Note: the PDK is modified. The flow below ran on ASAP7 with modified .lib files, in which the cells' delays, pin capacitances and power were randomly rescaled. The results are therefore not those of the original ASAP7. The other PDK files (.lef, .gds, wire RC) are unchanged.

===== src/rtl/multiword_adder_seq.sv =====
// Sequential wide adder: one N-bit ripple stage reused per chunk, LSB first; result WORDS cycles after accept, held until out_ready.
// in_ready only in IDLE (no accept/output overlap); `MWADD_OVERFLOW_EN adds a registered signed-overflow output ovf.

module rca_nbit #(
   parameter int N = 4
) (
   input  logic [N-1:0] x,
   input  logic [N-1:0] y,
   input  logic         c_in,
   output logic [N-1:0] s,
   output logic         c_out
);
   logic [N:0] c;

   always_comb begin
      c    = '0;
      s    = '0;
      c[0] = c_in;
      for (int i = 0; i < N; i++) begin
         s[i]   = x[i] ^ y[i] ^ c[i];
         c[i+1] = (x[i] & y[i]) | (c[i] & (x[i] ^ y[i]));
      end
      c_out = c[N];
   end
endmodule

module multiword_adder_seq #(
   parameter int N     = 4,
   parameter int WORDS = 4
) (
   input  logic                 clk,
   input  logic                 rst,
   input  logic                 in_valid,
   output logic                 in_ready,
   input  logic [N*WORDS-1:0]   a,
   input  logic [N*WORDS-1:0]   b,
   input  logic                 c_in,
   output logic                 out_valid,
   input  logic                 out_ready,
   output logic [N*WORDS-1:0]   sum,
   output logic                 c_out,
`ifdef MWADD_OVERFLOW_EN
   output logic                 ovf,
`endif
   output logic                 busy
);
   localparam int W  = N * WORDS;
   localparam int KW = (WORDS > 1) ? $clog2(WORDS) : 1;

   typedef enum logic [1:0] {
      IDLE = 2'd0,
      RUN  = 2'd1,
      DONE = 2'd2
   } state_t;

   state_t         state_q, state_d;
   logic [W-1:0]   a_q, a_d;
   logic [W-1:0]   b_q, b_d;
   logic [W-1:0]   sum_q, sum_d;
   logic           carry_q, carry_d;
   logic [KW-1:0]  k_q, k_d;
   logic           cout_q, cout_d;
   logic           ovld_q, ovld_d;
`ifdef MWADD_OVERFLOW_EN
   logic           a_msb_q, a_msb_d;
   logic           b_msb_q, b_msb_d;
   logic           ovf_q, ovf_d;
`endif

   logic           accept;
   logic           last_chunk;
   logic [N-1:0]   rca_s;
   logic           rca_c;

   rca_nbit #(.N(N)) u_rca (
      .x     (a_q[N-1:0]),
      .y     (b_q[N-1:0]),
      .c_in  (carry_q),
      .s     (rca_s),
      .c_out (rca_c)
   );

   assign accept     = in_valid && in_ready;
   assign last_chunk = (state_q == RUN) && (k_q == KW'(WORDS - 1));

   // FSM: state register
   always_ff @(posedge clk) begin
      if (rst) begin
         state_q <= IDLE;
      end else begin
         state_q <= state_d;
      end
   end

   // FSM: next state
   always_comb begin
      state_d = state_q;
      case (state_q)
         IDLE:    if (in_valid)  state_d = RUN;
         RUN:     if (last_chunk) state_d = DONE;
         DONE:    if (out_ready) state_d = IDLE;
         default: state_d = IDLE;
      endcase
   end

   // FSM: state-decoded outputs
   always_comb begin
      in_ready = 1'b0;
      busy     = 1'b0;
      case (state_q)
         IDLE:    in_ready = 1'b1;
         RUN:     busy     = 1'b1;
         DONE:    busy     = 1'b1;
         default: in_ready = 1'b0;
      endcase
   end

   // Datapath next state
   always_comb begin
      a_d     = a_q;
      b_d     = b_q;
      sum_d   = sum_q;
      carry_d = carry_q;
      k_d     = k_q;
      cout_d  = cout_q;
      ovld_d  = ovld_q;
`ifdef MWADD_OVERFLOW_EN
      a_msb_d = a_msb_q;
      b_msb_d = b_msb_q;
      ovf_d   = ovf_q;
`endif
      if (accept) begin
         a_d     = a;
         b_d     = b;
         carry_d = c_in;
         k_d     = '0;
`ifdef MWADD_OVERFLOW_EN
         a_msb_d = a[W-1];
         b_msb_d = b[W-1];
`endif
      end else if (state_q == RUN) begin
         // New chunk enters at the top so after WORDS shifts chunk 0 sits at the bottom.
         sum_d   = (sum_q >> N) | (W'(rca_s) << (W - N));
         a_d     = a_q >> N;
         b_d     = b_q >> N;
         carry_d = rca_c;
         if (last_chunk) begin
            cout_d = rca_c;
            ovld_d = 1'b1;
`ifdef MWADD_OVERFLOW_EN
            ovf_d  = (a_msb_q == b_msb_q) && (rca_s[N-1] != a_msb_q);
`endif
         end else begin
            k_d = k_q + KW'(1);
         end
      end else if ((state_q == DONE) && out_ready) begin
         ovld_d = 1'b0;
      end
   end

   always_ff @(posedge clk) begin
      if (rst) begin
         a_q     <= '0;
         b_q     <= '0;
         sum_q   <= '0;
         carry_q <= 1'b0;
         k_q     <= '0;
         cout_q  <= 1'b0;
         ovld_q  <= 1'b0;
`ifdef MWADD_OVERFLOW_EN
         a_msb_q <= 1'b0;
         b_msb_q <= 1'b0;
         ovf_q   <= 1'b0;
`endif
      end else begin
         a_q     <= a_d;
         b_q     <= b_d;
         sum_q   <= sum_d;
         carry_q <= carry_d;
         k_q     <= k_d;
         cout_q  <= cout_d;
         ovld_q  <= ovld_d;
`ifdef MWADD_OVERFLOW_EN
         a_msb_q <= a_msb_d;
         b_msb_q <= b_msb_d;
         ovf_q   <= ovf_d;
`endif
      end
   end

   assign sum       = sum_q;
   assign c_out     = cout_q;
   assign out_valid = ovld_q;
`ifdef MWADD_OVERFLOW_EN
   assign ovf       = ovf_q;
`endif

endmodule


===== config.mk =====
export PLATFORM = asap7
export DESIGN_NAME = multiword_adder_seq
export DESIGN_NICKNAME = d
export VERILOG_FILES = /design/src/rtl/multiword_adder_seq.sv
export SDC_FILE = /design/constraint.sdc
export NUM_CORES = 1
export LEC_CHECK = 0
export BC_NLDM_LIB_FILES = /design/modified/asap7sc7p5t_AO_RVT_FF_nldm_211120.lib /design/modified/asap7sc7p5t_INVBUF_RVT_FF_nldm_220122.lib /design/modified/asap7sc7p5t_OA_RVT_FF_nldm_211120.lib /design/modified/asap7sc7p5t_SIMPLE_RVT_FF_nldm_211120.lib /design/modified/asap7sc7p5t_SEQ_RVT_FF_nldm_220123.lib
export BUFFER_PORTS_ARGS = -buffer_cell BUFx4_ASAP7_75t_R
export CORE_AREA = 1.5 1.5 10.4 10.6
export CORNER = BC
export DETAILED_ROUTE_END_ITERATION = 6
export DIE_AREA = 0 0 11.9 12.1
export GPL_ROUTABILITY_DRIVEN = 0
export PLACE_DENSITY = 0.75
export SLEW_MARGIN = 0
export SYNTH_ARGS = -nofsm -noshare
export SYNTH_HDL_FRONTEND = slang
export SYNTH_HIERARCHICAL = 1
export SYNTH_MINIMUM_KEEP_SIZE = 0
export SYNTH_SLANG_ARGS = --single-unit

===== constraint.sdc =====
# times in ps, capacitances in fF
create_clock -name clk -period 220 [get_ports clk]
set_clock_uncertainty 15 [all_clocks]
set_input_delay 22 -clock clk [delete_from_list [all_inputs] [get_ports clk]]
set_output_delay 22 -clock clk [all_outputs]
set_load 5 [all_outputs]

===== asap7_excerpts/config.mk =====
# Some lines of asap7/config.mk
# A value set with ?= is a default, which the design's own settings replace.
export DONT_USE_CELLS          = *x1p*_ASAP7* *xp*_ASAP7*
export DONT_USE_CELLS          += SDF* ICG*
export PLACE_DENSITY ?= 0.60
export MIN_ROUTING_LAYER       ?= M2
export MIN_CLK_ROUTING_LAYER   ?= M4
export MAX_ROUTING_LAYER       ?= M7

===== asap7_excerpts/tech.lef =====
# Some lines of asap7/lef/asap7_tech_1x_201209.lef
LAYER M2
  TYPE ROUTING ;
  DIRECTION HORIZONTAL ;
  WIDTH 0.018 ;
  PITCH 0.045 0.036 ;
END M2
LAYER M3
  TYPE ROUTING ;
  DIRECTION VERTICAL ;
  PITCH 0.036 ;
  WIDTH 0.018 ;
END M3
LAYER M4
  TYPE ROUTING ;
  DIRECTION HORIZONTAL ;
  PITCH 0.048 ;
  WIDTH 0.024 ;
END M4
LAYER M5
  TYPE ROUTING ;
  DIRECTION VERTICAL ;
  PITCH 0.048 ;
  WIDTH 0.024 ;
END M5
LAYER M6
  TYPE ROUTING ;
  DIRECTION HORIZONTAL ;
  PITCH 0.064 ;
  WIDTH 0.032 ;
END M6
LAYER M7
  TYPE ROUTING ;
  DIRECTION VERTICAL ;
  PITCH 0.064 ;
  WIDTH 0.032 ;
  TYPE ROUTING ;
  DIRECTION VERTICAL ;
END M7
# Some lines of asap7/lef/asap7sc7p5t_28_R_1x_220121a.lef
SITE asap7sc7p5t
  CLASS CORE ;
  SIZE 0.054 BY 0.270 ;
END asap7sc7p5t

===== asap7_excerpts/setRC.tcl =====
# Some lines of asap7/setRC.tcl
# Resistance in kohm and capacitance in fF, per um of wire. Final timing uses extracted values instead.
set_layer_rc -layer M2 -resistance 4.62311E-02 -capacitance 1.84542E-01
set_layer_rc -layer M3 -resistance 3.63251E-02 -capacitance 1.53955E-01
set_layer_rc -layer M4 -resistance 2.03083E-02 -capacitance 1.89434E-01
set_layer_rc -layer M5 -resistance 1.93005E-02 -capacitance 1.71593E-01
set_layer_rc -layer M6 -resistance 1.18619E-02 -capacitance 1.76146E-01
set_layer_rc -layer M7 -resistance 1.25311E-02 -capacitance 1.47030E-01
set_wire_rc -signal -resistance 3.23151E-02 -capacitance 1.73323E-01
set_wire_rc -clock -resistance 5.13971E-02 -capacitance 1.44549E-01

===== asap7_excerpts/modified/cells.lib =====
/* modified .lib (not the original values) */
/* Excerpt of the modified library that the flow read. Cells: for some kinds of gate, the type with
   the most total area after synthesis of the first run. Some cells of the worst setup path after
   synthesis of the first run are included. Some of that path's arcs have their delay table, with
   only the index points near the path's slews and loads. Of an arc's conditions, only those that
   set its delay on the path are kept. The other tables are samples, cut to their first index
   points. Units and nominal conditions, the same in each file, are given once. Other cells,
   attributes and tables are omitted. */
/* /design/modified/asap7sc7p5t_AO_RVT_FF_nldm_211120.lib (modified) */
library (asap7sc7p5t_AO_RVT_FF_nldm_211120) {
  delay_model : table_lookup;
  capacitive_load_unit (1,ff);
  leakage_power_unit : "1pW";
  time_unit : "1ps";
  voltage_unit : "1V";
  nom_voltage : 0.77;
  lu_table_template (delay_template_7x7_x1) {
    variable_1 : input_net_transition;
    variable_2 : total_output_net_capacitance;
  }
  cell (AO32x1_ASAP7_75t_R) {
    area : 0.11664;
    leakage_power () {
      value : 146.699;
    }
    pin (Y) {
      direction : output;
      function : "(A1 * A2 * A3) + (B1 * B2)";
      max_capacitance : 46.08;
      timing () {
        related_pin : "A1";
        timing_sense : positive_unate;
        timing_type : combinational;
        cell_rise (delay_template_7x7_x1) {
          index_1 ("5, 10");
          index_2 ("0.72, 1.44");
          values ( \
            "10.0385, 11.6405", \
            "10.849, 12.4475" \
          );
        }
      }
    }
    pin (A1) {
      direction : input;
      capacitance : 0.74495;
    }
    pin (A2) {
      direction : input;
      capacitance : 0.629448;
    }
    pin (A3) {
      direction : input;
      capacitance : 0.69338;
    }
    pin (B1) {
      direction : input;
      capacitance : 0.651118;
    }
    pin (B2) {
      direction : input;
      capacitance : 0.593739;
    }
  }
}
/* /design/modified/asap7sc7p5t_INVBUF_RVT_FF_nldm_220122.lib (modified) */
library (asap7sc7p5t_INVBUF_RVT_FF_nldm_211120) {
  lu_table_template (delay_template_7x7_x1) {
    variable_1 : input_net_transition;
    variable_2 : total_output_net_capacitance;
  }
  cell (BUFx2_ASAP7_75t_R) {
    area : 0.0729;
    leakage_power () {
      value : 203.53;
    }
    pin (Y) {
      direction : output;
      function : "A";
      max_capacitance : 92.16;
      timing () {
        related_pin : "A";
        timing_sense : positive_unate;
        timing_type : combinational;
        cell_rise (delay_template_7x7_x1) {
          index_1 ("5, 10, 20");
          index_2 ("1.44, 2.88, 5.76");
          values ( \
            "7.82813, 9.23894, 11.7406", \
            "8.76875, 10.176, 12.6792", \
            "10.4357, 11.8341, 14.331" \
          );
        }
      }
    }
    pin (A) {
      direction : input;
      capacitance : 0.703991;
    }
  }
  cell (INVx1_ASAP7_75t_R) {
    area : 0.04374;
    leakage_power () {
      value : 53.8167;
    }
    pin (Y) {
      direction : output;
      function : "!A";
      max_capacitance : 46.08;
      timing () {
        related_pin : "A";
        timing_sense : negative_unate;
        timing_type : combinational;
        cell_fall (delay_template_7x7_x1) {
          index_1 ("5, 10, 20, 40");
          index_2 ("2.88, 5.76");
          values ( \
            "9.63206, 16.2352", \
            "11.256, 17.7949", \
            "14.2153, 21.0367", \
            "18.5074, 26.9774" \
          );
        }
      }
    }
    pin (A) {
      direction : input;
      capacitance : 0.923017;
    }
  }
}
/* /design/modified/asap7sc7p5t_OA_RVT_FF_nldm_211120.lib (modified) */
library (asap7sc7p5t_OA_RVT_FF_nldm_211120) {
  lu_table_template (delay_template_7x7_x1) {
    variable_1 : input_net_transition;
    variable_2 : total_output_net_capacitance;
  }
  power_lut_template (power_template_7x7_x1) {
    variable_1 : input_transition_time;
    variable_2 : total_output_net_capacitance;
  }
  cell (OA211x2_ASAP7_75t_R) {
    area : 0.11664;
    leakage_power () {
      value : 157.114;
    }
    pin (Y) {
      direction : output;
      function : "(A1 * B * C) + (A2 * B * C)";
      max_capacitance : 92.16;
      timing () {
        related_pin : "B";
        timing_sense : positive_unate;
        timing_type : combinational;
        when : "(A1 * A2 * C)";
        cell_fall (delay_template_7x7_x1) {
          index_1 ("5, 10");
          index_2 ("1.44, 2.88, 5.76");
          values ( \
            "16.6211, 18.4924, 21.4649", \
            "17.6504, 19.5196, 22.4989" \
          );
        }
      }
      internal_power () {
        related_pin : "C";
        when : "(!A1 * A2 * B)";
        rise_power (power_template_7x7_x1) {
          index_1 ("5, 10, 20");
          index_2 ("1.44, 2.88, 5.76");
          values ( \
            "0.253965, 0.260604, 0.270822", \
            "0.251609, 0.258024, 0.268331", \
            "0.248686, 0.254105, 0.257266" \
          );
        }
      }
    }
    pin (A1) {
      direction : input;
      capacitance : 0.665634;
    }
    pin (A2) {
      direction : input;
      capacitance : 0.701615;
    }
    pin (B) {
      direction : input;
      capacitance : 0.537531;
    }
    pin (C) {
      direction : input;
      capacitance : 0.550131;
    }
  }
}
/* /design/modified/asap7sc7p5t_SIMPLE_RVT_FF_nldm_211120.lib (modified) */
library (asap7sc7p5t_SIMPLE_RVT_FF_nldm_250407) {
  lu_table_template (delay_template_7x7) {
    variable_1 : input_net_transition;
    variable_2 : total_output_net_capacitance;
  }
  power_lut_template (power_template_7x7) {
    variable_1 : input_transition_time;
    variable_2 : total_output_net_capacitance;
  }
  cell (AND2x2_ASAP7_75t_R) {
    area : 0.08748;
    cell_leakage_power : 180.951;
    leakage_power () {
      value : 180.951;
    }
    pin (Y) {
      direction : output;
      function : "(A * B)";
      max_capacitance : 92.16;
      timing () {
        related_pin : "A";
        timing_sense : positive_unate;
        timing_type : combinational;
        cell_rise (delay_template_7x7) {
          index_1 ("5, 10");
          index_2 ("1.44, 2.88, 5.76");
          values ( \
            "14.953, 17.5134, 21.9301", \
            "15.9511, 18.509, 22.9199" \
          );
        }
      }
    }
    pin (A) {
      direction : input;
      capacitance : 0.763461;
    }
    pin (B) {
      direction : input;
      capacitance : 0.778965;
    }
  }
  cell (FAx1_ASAP7_75t_R) {
    area : 0.20412;
    cell_leakage_power : 372.301;
    leakage_power () {
      value : 372.301;
    }
    pin (CON) {
      direction : output;
      function : "(!A * !B) + (!A * !CI) + (!B * !CI)";
      max_capacitance : 46.08;
      timing () {
        related_pin : "B";
        timing_sense : negative_unate;
        timing_type : combinational;
        when : "(!A * CI)";
        cell_rise (delay_template_7x7) {
          index_1 ("10, 20, 40");
          index_2 ("1.44, 2.88, 5.76");
          values ( \
            "17.5804, 24.1366, 37.0043", \
            "20.1463, 26.7497, 39.6904", \
            "25.3126, 32.1823, 45.1687" \
          );
        }
      }
    }
    pin (SN) {
      direction : output;
      function : "(A * B * !CI) + (A * !B * CI) + (!A * B * CI) + (!A * !B * !CI)";
      max_capacitance : 46.08;
    }
    pin (A) {
      direction : input;
      capacitance : 2.63583;
    }
    pin (B) {
      direction : input;
      capacitance : 2.89215;
    }
    pin (CI) {
      direction : input;
      capacitance : 2.13016;
    }
  }
  cell (NAND2x1_ASAP7_75t_R) {
    area : 0.08748;
    cell_leakage_power : 100.041;
    leakage_power () {
      value : 100.041;
    }
    pin (Y) {
      direction : output;
      function : "(!A) + (!B)";
      max_capacitance : 46.08;
      timing () {
        related_pin : "A";
        timing_sense : negative_unate;
        timing_type : combinational;
        cell_rise (delay_template_7x7) {
          index_1 ("5, 10, 20");
          index_2 ("0.72, 1.44");
          values ( \
            "6.5917, 8.29362", \
            "7.98488, 9.69697", \
            "10.4502, 12.4873" \
          );
        }
      }
      internal_power () {
        related_pin : "B";
        rise_power (power_template_7x7) {
          index_1 ("5, 10, 20");
          index_2 ("0.72, 1.44, 2.88");
          values ( \
            "0.191654, 0.20954, 0.225905", \
            "0.1748, 0.190318, 0.208367", \
            "0.168841, 0.178125, 0.190579" \
          );
        }
      }
    }
    pin (A) {
      direction : input;
      capacitance : 1.57531;
    }
    pin (B) {
      direction : input;
      capacitance : 1.5776;
    }
  }
  cell (NOR2x1_ASAP7_75t_R) {
    area : 0.08748;
    cell_leakage_power : 77.9839;
    leakage_power () {
      value : 77.9839;
    }
    pin (Y) {
      direction : output;
      function : "(!A * !B)";
      max_capacitance : 46.08;
      timing () {
        related_pin : "A";
        timing_sense : negative_unate;
        timing_type : combinational;
        cell_rise (delay_template_7x7) {
          index_1 ("5, 10");
          index_2 ("0.72, 1.44, 2.88");
          values ( \
            "4.66781, 5.96741, 8.50925", \
            "5.50625, 6.84733, 9.40188" \
          );
        }
      }
    }
    pin (A) {
      direction : input;
      capacitance : 1.45985;
    }
    pin (B) {
      direction : input;
      capacitance : 1.47961;
    }
  }
  cell (OR3x1_ASAP7_75t_R) {
    area : 0.08748;
    cell_leakage_power : 182.017;
    leakage_power () {
      value : 182.017;
    }
    pin (Y) {
      direction : output;
      function : "(A) + (B) + (C)";
      max_capacitance : 46.08;
      timing () {
        related_pin : "A";
        timing_sense : positive_unate;
        timing_type : combinational;
        cell_fall (delay_template_7x7) {
          index_1 ("5, 10");
          index_2 ("0.72, 1.44");
          values ( \
            "14.7593, 16.8621", \
            "15.7691, 17.864" \
          );
        }
      }
    }
    pin (A) {
      direction : input;
      capacitance : 0.830193;
    }
    pin (B) {
      direction : input;
      capacitance : 0.778747;
    }
    pin (C) {
      direction : input;
      capacitance : 0.82076;
    }
  }
  cell (XOR2x2_ASAP7_75t_R) {
    area : 0.16038;
    cell_leakage_power : 235.003;
    leakage_power () {
      value : 235.003;
    }
    pin (Y) {
      direction : output;
      function : "(A * !B) + (!A * B)";
      max_capacitance : 92.16;
      timing () {
        related_pin : "A";
        timing_sense : non_unate;
        timing_type : combinational;
        cell_rise (delay_template_7x7) {
          index_1 ("5, 10, 20");
          index_2 ("1.44, 2.88, 5.76");
          values ( \
            "18.3073, 20.3562, 23.8441", \
            "19.4702, 21.5224, 25.0095", \
            "21.4927, 23.5466, 27.0359" \
          );
        }
      }
    }
    pin (A) {
      direction : input;
      capacitance : 1.36428;
    }
    pin (B) {
      direction : input;
      capacitance : 1.48198;
    }
  }
}
/* /design/modified/asap7sc7p5t_SEQ_RVT_FF_nldm_220123.lib (modified) */
library (asap7sc7p5t_SEQ_RVT_FF_nldm_220123) {
  lu_table_template (delay_template_7x7) {
    variable_1 : input_net_transition;
    variable_2 : total_output_net_capacitance;
  }
  power_lut_template (passive_power_template_7x1) {
    variable_1 : input_transition_time;
  }
  cell (DFFHQNx1_ASAP7_75t_R) {
    area : 0.2916;
    leakage_power () {
      value : 195.907;
    }
    pin (QN) {
      direction : output;
      function : "IQN";
      max_capacitance : 46.08;
      timing () {
        related_pin : "CLK";
        timing_sense : non_unate;
        timing_type : rising_edge;
        cell_rise (delay_template_7x7) {
          index_1 ("5, 10");
          index_2 ("0.72, 1.44, 2.88");
          values ( \
            "23.2909, 25.5895, 29.3477", \
            "24.3762, 26.6473, 30.4098" \
          );
        }
      }
    }
    pin (CLK) {
      direction : input;
      capacitance : 0.715154;
      internal_power () {
        when : "(!D * !QN)";
        fall_power (passive_power_template_7x1) {
          index_1 ("5, 10, 20");
          values ( \
            "0.715339, 0.709565, 0.704426" \
          );
        }
      }
    }
    pin (D) {
      direction : input;
      capacitance : 0.851249;
    }
    ff (IQN,IQNN) {
      clocked_on : "CLK";
      next_state : "!D";
    }
  }
}

(results with the modified .lib)
# == Cells and area after synthesis of the first run, for the excerpt's cell types ==
# synth_cells_by_type
cell,count,area_um2
DFFHQNx1,55,16.038
NAND2x1,51,4.461
OA211x2,18,2.100
AO32x1,17,1.983
OR3x1,18,1.575
AND2x2,16,1.400
INVx1,31,1.356
BUFx2,14,1.021
FAx1,4,0.816
NOR2x1,9,0.787
XOR2x2,1,0.160
other types (17),55,6.386
total,289,38.083

# == Worst setup path after synthesis of the first run, arc by arc ==
# Ideal clock, no wire load.
# synth_launch
path_kind,register to register
launch_clock_arrival_ps,0.0
# synth_path_arcs
cell,pins,edge_in_out,in_slew_ps,fanout,output_load_fF,arc_delay_ps
DFFHQNx1,CLK to QN,rise to rise,0.0,2,2.33,26.9
INVx1,A to Y,rise to fall,15.6,1,2.89,13.0
FAx1,B to CON,fall to rise,17.1,1,2.64,24.9
INVx3,A to Y,rise to fall,39.6,1,2.89,10.2
FAx1,B to CON,fall to rise,12.9,1,2.64,23.8
INVx3,A to Y,rise to fall,39.6,1,2.89,10.2
FAx1,B to CON,fall to rise,12.9,1,2.64,23.8
INVx3,A to Y,rise to fall,39.6,1,2.13,8.8
FAx1,CI to SN,fall to rise,11.2,1,2.64,44.0
INVx3,A to Y,rise to fall,49.9,1,0.83,6.5
OR3x1,A to Y,fall to fall,9.5,1,0.53,15.1
OA211x2,B to Y,fall to fall,6.3,1,0.85,16.1
# synth_path_end
arrival_time_ps,223.4
t_required_ps,200.0
path_slack_ps,-23.4

(results with the modified .lib)
==> run metrics, run 1 <==
Final Power=878.2 uW; post-CTS setup buffer count=0; power per unit of standard cell area=18,160 mW/mm^2; number of max-capacitance violations reported=0; vertical die dimension=12.10 um; Sw Pwr=293.3 uW; crit start category=flop; area of the mapped netlist=38.08 um^2; grt total ovfl=0; worst-path maximum fanout=2; number of nets produced by synthesis=330; cell type with the highest aggregate area in the netlist=DFFHQNx1_ASAP7_75t_R; share of the synthesized area in the top cell type=0.4211; root buffer cell=BUFx2_ASAP7_75t_R; maximum clock frequency=4.216 GHz; Leakage Power=53.95 nW; Critical Path AT=251 ps; number of standard-cell rows in the floorplan=33; Switching Fraction=0.3339; pin count of the biggest net entering global routing=36; most frequent cells in the layout=BUFx4_ASAP7_75t_R (57), DFFHQNx1_ASAP7_75t_R (55), BUFx2_ASAP7_75t_R (52), NAND2x1_ASAP7_75t_R (51), INVx1_ASAP7_75t_R (29); Fillers=416; cell count after placement=396; Worst IR Drop VDD=4.649 mV; total core area=78.91 um^2; number of clock sinks seen by CTS=55; worst slew pin tran=83.86 ps; cell types with the largest area share after synthesis=DFFHQNx1_ASAP7_75t_R (42%), NAND2x1_ASAP7_75t_R (12%), OA211x2_ASAP7_75t_R (5.5%); Port Buffers=56; total wire length after detailed routing=723 um; combinational cell fraction of total power=0.283; Worst-Skew Late Latency=28 ps; count of inserted antenna diode cells=0; Final Worst Setup Slack=-17.19 ps; layout cell share with drive strength beyond 1=0.4714; violated checks=setup timing; Initial Utilization=0.4826; minimum period implied by the final worst setup slack=237.2 ps; number of standard cells in the layout, taps in and fillers out=450; clock edge transition at the registers on the reported setup and hold paths=26 ps; CTS tree=done; endpoint class of the critical path=flop; average instance area after synthesis=0.1318 um^2; number of hold violations in the final report=0; Critical Path RT=233 ps; total vias in the final route=2,811; post-route ant nets=0; H-tree depth=2; total CTS buffers=5; ports placed on the boundary=57; instance area at placement=44.38 um^2; Pint=584.9 uW; wire length of the first global-routing pass=1195 um; DRC errors left=0; DR WL/cell=1.607 um; synthesized netlist cell count=289; number of search-and-repair iterations in the first detailed-routing pass=3; via/cell ratio=6.247; post-detail-place hpwl=502.1 um; clock network fraction of total power=0.235; violation count after the first detailed-route iteration=76; Final period util=1.078; Yosys warning count=33; final net count=425; worst setup path class=reg2reg; flip-flop and latch count after synthesis=55; area of the die=144.0 um^2; vias in the first global route=2,725; Die X=11.90 um; leading cell type in the layout, fill and taps excluded=BUFx4_ASAP7_75t_R; post-layout instance area=48.35 um^2; multi-input logic area=17.99 um^2; proportion of synthesized chip area in sequential cells=0.4211; Seq. cell area=16.04 um^2; setup repair after global routing missed its margin=yes; number of slew-limit violations in the final report=0; buffers from clock root to sink, at most=2; run status=finished, violations left; number of setup violations in the final report=1; library cells used by synthesis=28; layout-stage area growth over the synthesis result=26.95%; share of total power in sequential cells=0.482; max-slew headroom at the worst pin=0.7379; aggregate global-route resource usage=0.06205; type of the tightest min-delay check=in2reg
-- cell type report --
class | count | share of cell area
Clock buffer | 6 | 0.009650
Clock inverter | 1 | 0.001508
Inverter | 42 | 0.04524
Multi-Input combinational cell | 171 | 0.3721
Sequential cell | 55 | 0.3317
Tap cell | 66 | 0.03981
Timing Repair Buffer | 109 | 0.1999
-- path summary, 6_finish.rpt --
path / depth (start not counted) / endpoint / slack, ps / from
setup / recovery: 11 / sum[15]$_SDFFE_PP0P_ / -17 / b_q[0]$_SDFFE_PP0P_
hold / removal: 4 / b_q[1]$_SDFFE_PP0P_ / 1 / b[1]
hold reg to reg: 2 / a_q[0]$_SDFFE_PP0P_ / 18 / a_q[4]$_SDFFE_PP0P_
setup reg to reg: 11 / sum[15]$_SDFFE_PP0P_ / -17 / b_q[0]$_SDFFE_PP0P_
-- power groups by stage --
stage               registers [mW]  clock network [mW]  logic [mW]
floorplan                    0.437                   0       0.170
global placement             0.437                   0       0.225
detailed placement           0.437                   0       0.226
CTS                          0.423               0.208       0.245
global route                 0.425               0.217       0.258
finish                       0.423               0.206       0.249
-- kinds of logic (layout without fill, tap and decap cells) --
logic type / count (synthesis) / after routing / synth area share
buffers and inverters: 63 / 158 / 0.1064
xor gates and xnor gates: 1 / 1 / 0.004211
DFF: 55 / 55 / 0.4211
and+or+nand+nor: 101 / 101 / 0.2427
adders and majority gates: 4 / 4 / 0.02144
AOI/OAI and AO/OA: 65 / 65 / 0.2041
-- per-layer routing --
layer	up-vias	GRT usage	share of wire	routed length, um
M7	-	0	0	0
M3	135	0.1296	0.50	364
M5	0	0.02280	0.054	39
M6	0	0	0	0
M4	35	0.02237	0.073	53
M2	1493	0.1262	0.37	266
M1	1148	-	-	-
-- critical path, stage by stage (launching register included) --
cell	delay, ps
DFFHQNx1_ASAP7_75t_R	33
INVx2_ASAP7_75t_R	9
FAx1_ASAP7_75t_R	24
INVx3_ASAP7_75t_R	9
FAx1_ASAP7_75t_R	23
INVx3_ASAP7_75t_R	9
FAx1_ASAP7_75t_R	23
INVx3_ASAP7_75t_R	9
FAx1_ASAP7_75t_R	45
INVx3_ASAP7_75t_R	7
OR3x1_ASAP7_75t_R	15
OA211x2_ASAP7_75t_R	16
-- Yosys cell counts (all sizes together) --
| cell type | number |
|---|---|
| AO32 | 17 |
| AND2 | 17 |
| FA | 4 |
| XOR2 | 1 |
| OR2 | 1 |
| DFFHQN | 55 |
| NAND2 | 52 |
| NOR2 | 10 |
| AO221 | 1 |
| AO21 | 9 |
| AOI21 | 9 |
| OA21 | 3 |
| OA222 | 8 |
| OA211 | 18 |
| AND3 | 3 |
| OR3 | 18 |
| INV | 42 |
| BUF | 21 |
-- flip-flops by register name, summed over array words and instances (netlist names) --
signal and count:
a_q 16, b_q 16, sum 16, k_q 2, state_q 2, c_out 1
carry_q 1, out_valid 1
-- through the flow --
| step | setup slack, ps | utilization | hold WS [ps] | setup TNS (ps) |
|---|---|---|---|---|
| after floorplan | -16.64 | - | 11.75 | -16.64 |
| after global placement | -18.90 | 0.5625 | 19.68 | -18.90 |
| after detailed placement | -21.67 | 0.5625 | 19.78 | -21.67 |
| after CTS | -17.22 | 0.6062 | 0.03088 | -17.22 |
| after global routing | -23.89 | 0.6127 | 0.3274 | -23.89 |
| final | -17.19 | 0.6127 | 1.319 | -17.19 |
-- timing repair --
| action | 4_1_cts | 5_1_grt |
|---|---|---|
| gates resized for setup | 0 | 0 |
| cloned | 0 | 0 |
| setup endpoints to repair | 1 | 1 |
| pin swaps | 3 | 0 |
| hold buffers | 40 | 7 |
| hold endpoints to repair | 28 | 7 |
Note: power is estimated with default switching activity, not from simulation.
==> inputs of run 2 (changes only) <==
--- a/config.mk
+++ b/config.mk
@@ -5,14 +5,15 @@
 export SDC_FILE = /design/constraint.sdc
 export NUM_CORES = 1
 export LEC_CHECK = 0
+export ABC_AREA = 1
 export BC_NLDM_LIB_FILES = /design/modified/asap7sc7p5t_AO_RVT_FF_nldm_211120.lib /design/modified/asap7sc7p5t_INVBUF_RVT_FF_nldm_220122.lib /design/modified/asap7sc7p5t_OA_RVT_FF_nldm_211120.lib /design/modified/asap7sc7p5t_SIMPLE_RVT_FF_nldm_211120.lib /design/modified/asap7sc7p5t_SEQ_RVT_FF_nldm_220123.lib
 export BUFFER_PORTS_ARGS = -buffer_cell BUFx4_ASAP7_75t_R
-export CORE_AREA = 1.5 1.5 10.4 10.6
+export CORE_AREA = 1.5 1.5 11.1 11.3
 export CORNER = BC
 export DETAILED_ROUTE_END_ITERATION = 6
-export DIE_AREA = 0 0 11.9 12.1
+export DIE_AREA = 0 0 12.6 12.8
 export GPL_ROUTABILITY_DRIVEN = 0
-export PLACE_DENSITY = 0.75
+export PLACE_DENSITY = 0.77
 export SLEW_MARGIN = 0
 export SYNTH_ARGS = -nofsm -noshare
 export SYNTH_HDL_FRONTEND = slang
(results with the modified .lib)
==> run 2 against run 1 <==
Against the previous run:
- the run still ends with setup timing unresolved
- critical path depth is 1 lower
- clock-buffer cell count did not move
- first-iteration DRC count is 6.6% higher
- via count grew 6.0%
- critical endpoint unchanged
- largest cell class unchanged
- highest routed layer unchanged
==> run metrics, run 2 <==
commonest cells in the netlist=INVx1_ASAP7_75t_R (79), DFFHQNx1_ASAP7_75t_R (55), OA21x2_ASAP7_75t_R (43); average instance area after synthesis=0.1279 um^2; endpoint class of the critical path=flop; clock edge transition at the registers on the reported setup and hold paths=30 ps; Initial Utilization=0.5099; worst-path maximum fanout=2; Port Buffers=56; Final period util=1.020; share of the synthesized area in the top cell type=0.3482; number of standard cells in the layout, taps in and fillers out=510; pin count of the biggest net entering global routing=29; number of setup violations in the final report=1; minimum period implied by the final worst setup slack=224.4 ps; Worst IR Drop VDD=6.322 mV; grt total ovfl=0; total wire length after detailed routing=768 um; aggregate global-route resource usage=0.06071; FFs w/ async S/R, synth=0; synthesized netlist cell count=360; layout cell share with drive strength beyond 1=0.4364; Fillers=492; Critical Path AT=234 ps; type of the tightest min-delay check=in2reg; layout-stage area growth over the synthesis result=20.26%; via/cell ratio=5.841; worst slew pin tran=84.40 ps; root buffer cell=BUFx2_ASAP7_75t_R; instance area at placement=52.74 um^2; leading cell type in the layout, fill and taps excluded=INVx1_ASAP7_75t_R; DRC errors left=0; run status=finished, violations left; prevailing post-synth register cell=DFFHQNx1_ASAP7_75t_R; maximum clock frequency=4.456 GHz; crit start category=flop; violation count after the first detailed-route iteration=81; cell with the most instances after synthesis=INVx1_ASAP7_75t_R; area of the mapped netlist=46.06 um^2; number of search-and-repair iterations in the first detailed-routing pass=2; cell types with the largest area share after synthesis=DFFHQNx1_ASAP7_75t_R (35%), OA21x2_ASAP7_75t_R (9.5%), AO31x2_ASAP7_75t_R (8.1%); H-tree depth=2; CTS tree=done; number of hold violations in the final report=0; setup repair after global routing missed its margin=yes; number of slew-limit violations in the final report=0; area of the die=161.3 um^2; post-CTS setup buffer count=0; vertical die dimension=12.80 um; flip-flop and latch count after synthesis=55; number of max-capacitance violations reported=0; Final Power=935.0 uW; number of clock sinks seen by CTS=55; wire length of the first global-routing pass=1323 um; max-slew headroom at the worst pin=0.7362; Worst-Skew Late Latency=30 ps; worst setup path class=reg2reg; violated checks=setup timing; total CTS buffers=5; Resize count post-CTS=0; count of inserted antenna diode cells=0; Leakage Power=56.55 nW; buffers from clock root to sink, at most=2; cell type with the highest aggregate area in the netlist=DFFHQNx1_ASAP7_75t_R; cell count after placement=474; DR WL/cell=1.506 um; post-layout instance area=55.39 um^2; post-route ant nets=0; power per unit of standard cell area=16,880 mW/mm^2; Final Worst Setup Slack=-4.402 ps; number of nets produced by synthesis=401; total core area=90.32 um^2; Critical Path RT=229 ps; vias in the first global route=2,929; ports placed on the boundary=57; Yosys warning count=33; Die X=12.60 um; final net count=480; total vias in the final route=2,979; library cells used by synthesis=24; post-detail-place hpwl=569.5 um; most frequent cells in the layout=INVx1_ASAP7_75t_R (76), BUFx4_ASAP7_75t_R (56), DFFHQNx1_ASAP7_75t_R (55), OA21x2_ASAP7_75t_R (43), BUFx2_ASAP7_75t_R (33); proportion of synthesized chip area in sequential cells=0.3482; number of standard-cell rows in the floorplan=35
==> run 2: changes by cell type after synthesis, sizes merged, moves of 17 or more <==
cell / change
INV: +50
OR3: -18
OA211: -18
OAI21: +17
NAND2: -31
OA21: +40
AO32: -17
AOI21: +19
==> run 2: path summary, 6_finish.rpt <==
check                                     startpoint                    to  slack [ps]  depth (start not counted)
worst min register to register    c_out$_SDFFE_PP0P_    c_out$_SDFFE_PP0P_          11                          1
worst max-delay path            carry_q$_SDFFE_PP0P_  sum[15]$_SDFFE_PP0P_          -4                         10
worst min-delay path                            a[1]   a_q[1]$_SDFFE_PP0P_           2                          5
worst max register to register  carry_q$_SDFFE_PP0P_  sum[15]$_SDFFE_PP0P_          -4                         10
==> run 2: per-stage QoR <==
| stage | setup slack [ps] | hold slack, ps | utilization | setup TNS [ps] |
|---|---|---|---|---|
| floorplan | -3.945 | 8.846 | - | -3.945 |
| global placement | -5.619 | 10.43 | 0.5839 | -5.619 |
| detailed placement | -9.630 | 10.48 | 0.5839 | -9.630 |
| CTS | -6.236 | 1.571 | 0.6132 | -6.236 |
| global route | -9.422 | 1.455 | 0.6132 | -9.422 |
| finish | -4.402 | 1.901 | 0.6132 | -4.402 |
==> run 2: report_power, final <==
group | internal (mW) | total [mW] | switching, mW
combinational | 0.133 | 0.303 | 0.170
sequential | 0.401 | 0.416 | 0.0149
clock | 0.0600 | 0.216 | 0.156
==> run 2: logic make-up (layout without fill, tap and decap cells) <==
logic type / after synthesis / count (layout) / share of synthesized area
buf+inv: 115 / 195 / 0.1443
compound gates: 116 / 116 / 0.3264
fa+ha+maj: 4 / 4 / 0.01773
simple gates: 70 / 70 / 0.1633
flops: 55 / 55 / 0.3482
==> run 2: critical path, stage by stage, from the launching register on <==
cell,delay (ps)
DFFHQNx1_ASAP7_75t_R,30
INVx2_ASAP7_75t_R,10
FAx1_ASAP7_75t_R,25
INVx3_ASAP7_75t_R,9
FAx1_ASAP7_75t_R,23
INVx3_ASAP7_75t_R,9
FAx1_ASAP7_75t_R,23
INVx3_ASAP7_75t_R,10
FAx1_ASAP7_75t_R,47
INVx3_ASAP7_75t_R,9
OA21x2_ASAP7_75t_R,11
==> run 2: what timing repair did <==
action	in CTS	in global routing
hold buffers	28	0
hold endpoints to repair	19	0
pin swaps	3	0
endpoints found under the setup margin	1	1
==> run 2: layout make-up <==
type,instances,area (um^2),area share
multi-input combinational,190,23.37,0.4220
clock buffer,6,0.4811,0.008686
sequential,55,16.04,0.2895
inverter,92,4.491,0.08107
timing repair buffer,95,8.835,0.1595
tap,70,2.041,0.03685
clock inverter,2,0.1312,0.002369
==> run 2: metal layers <==
layer | vias to the layer above | routed length [um] | GRT usage
M7 | - | 0 | 0
M3 | 110 | 370 | 0.1210
M5 | 0 | 37 | 0.02172
M2 | 1555 | 310 | 0.1330
M4 | 42 | 49 | 0.02007
M1 | 1272 | - | -
M6 | 0 | 0 | 0
==> inputs of run 3 (changes only) <==
--- a/config.mk
+++ b/config.mk
@@ -14,6 +14,7 @@
 export DIE_AREA = 0 0 12.6 12.8
 export GPL_ROUTABILITY_DRIVEN = 0
 export PLACE_DENSITY = 0.77
+export SETUP_SLACK_MARGIN = 50.0
 export SLEW_MARGIN = 0
 export SYNTH_ARGS = -nofsm -noshare
 export SYNTH_HDL_FRONTEND = slang
(results with the modified .lib)
==> run 3 against run 2 <==
Against the previous run:
- the flow still finishes with violations (setup timing)
- worst hold slack worse by 0.80 ps
- total power is 1.8% higher
- critical path type unchanged
- die area stayed put
- flip-flop and latch count stayed put
- largest power group unchanged
- utilization is 1.1 points higher
- clock power is 4% higher
- final cell count is 2.5% higher
- global-route usage is 0.20 points higher
==> run metrics, run 3 (same netlist as run 2, synthesis figures left out) <==
vias in the first global route=3,014; number of slew-limit violations in the final report=0; WHS Path Cells=5; vertical die dimension=12.80 um; type of the tightest min-delay check=in2reg; global routing usage on M4=0.02152; violated checks=setup timing; flop2flop setup slack=-1 ps; worst slew pin tran=73.54 ps; Sw Pwr=360.5 uW; most frequent cells in the layout=INVx1_ASAP7_75t_R (76), BUFx4_ASAP7_75t_R (56), DFFHQNx1_ASAP7_75t_R (53), OA21x2_ASAP7_75t_R (43), BUFx2_ASAP7_75t_R (43); buffers from clock root to sink, at most=2; wire length of the first global-routing pass=1365 um; multi-input logic area=23.37 um^2; share of total power in sequential cells=0.437; count of inserted antenna diode cells=0; worst-path maximum fanout=2; total vias in the final route=3,001; post-detail-place hpwl=575.5 um; violation count after the first detailed-route iteration=48; aggregate global-route resource usage=0.06270; cell class contributing the biggest share of worst-path delay=adder cells; clock edge transition at the registers on the reported setup and hold paths=35 ps; Pint=591.2 uW; H-tree depth=2; layout-stage area growth over the synthesis result=22.48%; Worst-Skew Late Latency=32 ps; root buffer cell=BUFx2_ASAP7_75t_R; number of search-and-repair iterations in the first detailed-routing pass=2; endpoint class of the critical path=flop; DR WL/cell=1.489 um; Post-Route Utilization=0.6245; HP Start=a[4]; Switching Fraction=0.3788; number of clock sinks seen by CTS=55; worst slack after detailed placement=-9.333 ps; minimum period implied by the final worst setup slack=221.3 ps; layout cell share with drive strength beyond 1=0.4570; post-route ant nets=0; max-slew headroom at the worst pin=0.7702; M3 Use GR=0.1345; maximum single-stage delay on the critical path=46 ps; GR M2 Demand/Resource=0.1297; critical register-to-register path endpoint=sum[15]$_SDFFE_PP0P_; Initial Utilization=0.5099; Final period util=1.006; Critical Path AT=235 ps; ports placed on the boundary=57; Hold EP=a_q[4]$_SDFFE_PP0P_; run status=finished, violations left; number of max-capacitance violations reported=0; total core area=90.32 um^2; Port Buffers=56; Leakage Power=58.64 nW; number of standard-cell rows in the floorplan=35; launching element of the worst setup path=a_q[0]$_SDFFE_PP0P_; buffers and inverters on the worst path=5; Fillers=472; area of the die=161.3 um^2; launch instance of the worst register-to-register path=a_q[0]$_SDFFE_PP0P_; setup repair after global routing missed its margin=yes; number of setup violations in the final report=1; via/cell ratio=5.738; Setup TNS Final=-1.280 ps; post-layout instance area=56.41 um^2; cell at the slowest stage of the critical path=FAx1_ASAP7_75t_R; Critical Path RT=234 ps; final net count=493; number of standard cells in the layout, taps in and fillers out=523; clock network fraction of total power=0.237; global routing's busiest layer=M3; maximum clock frequency=4.519 GHz; Seq. cell area=16.07 um^2; worst setup path class=reg2reg; cell count after placement=473; Final Worst Setup Slack=-1.280 ps; crit start category=flop; Worst IR Drop VDD=4.908 mV; number of hold violations in the final report=0; DRC errors left=0; instance area at placement=52.59 um^2; total wire length after detailed routing=779 um; grt total ovfl=0; pin count of the biggest net entering global routing=30; leading cell type in the layout, fill and taps excluded=INVx1_ASAP7_75t_R; total CTS buffers=5; CTS tree=done; combinational cell fraction of total power=0.326; power per unit of standard cell area=16,870 mW/mm^2; r2r worst-path depth=10; chain of cells forming the critical path=INVx2 > FAx1 > INVx3 > FAx1 > INVx3 > FAx1 > INVx3 > FAx1 > INVx3 > OA21x2; Die X=12.60 um
## run 3: layout make-up
type,count,area share
Multi-Input combinational cell,190,0.4143
Inverter,92,0.07987
Timing Repair Buffer,108,0.1732
Tap cell,70,0.03619
Clock inverter,3,0.005169
Sequential cell,55,0.2848
Clock buffer,5,0.006462
## run 3: stage by stage
stage | power (mW) | hold slack (ps)
final | 0.9518 | 1.105
after detailed placement | 0.7193 | 10.60
after CTS | 0.9544 | 0.6125
after global placement | 0.7171 | 10.42
after global routing | 0.9765 | 1.553
after floorplan | 0.6587 | 8.846
## run 3: worst max-delay path by stage
stage	end	slack (ps)	cells past startpoint
final	sum[15]$_SDFFE_PP0P_	-1	10
after floorplan	sum[15]$_SDFFE_PP0P_	-4	10
after global routing	sum[15]$_SDFFE_PP0P_	-7	10
after detailed placement	sum[15]$_SDFFE_PP0P_	-9	10
after global placement	sum[15]$_SDFFE_PP0P_	-6	10
after CTS	sum[15]$_SDFFE_PP0P_	-4	10
## run 3: what timing repair did
action,4_1_cts,5_1_grt
gates resized for setup,2,1
setup endpoints to repair,8,12
pin swaps,6,1
setup buffers,4,0
cloned,0,0
hold endpoints to repair,35,0
hold buffers,38,0
## run 3: tightest hold or removal path, cell delays in order
cell                 delay [ps]
BUFx4_ASAP7_75t_R            10
INVx1_ASAP7_75t_R             7
NOR3x1_ASAP7_75t_R            8
OAI21x1_ASAP7_75t_R           7
AOI21x1_ASAP7_75t_R           4
## run 3: power by group through the flow
stage / logic [mW] / registers (mW) / clock network [mW]
3_5_place_dp: 0.289 / 0.430 / 0
5_1_grt: 0.322 / 0.418 / 0.237
2_1_floorplan: 0.231 / 0.428 / 0
6_report: 0.310 / 0.416 / 0.225
4_1_cts: 0.311 / 0.416 / 0.227
3_3_place_gp: 0.287 / 0.430 / 0
## run 3: routing by layer
metal  wire length [um]  vias up
M3                  398      103
M6                    0        0
M7                    0        -
M2                  300     1564
M5                   28        0
M1                    -     1298
M4                   51       36
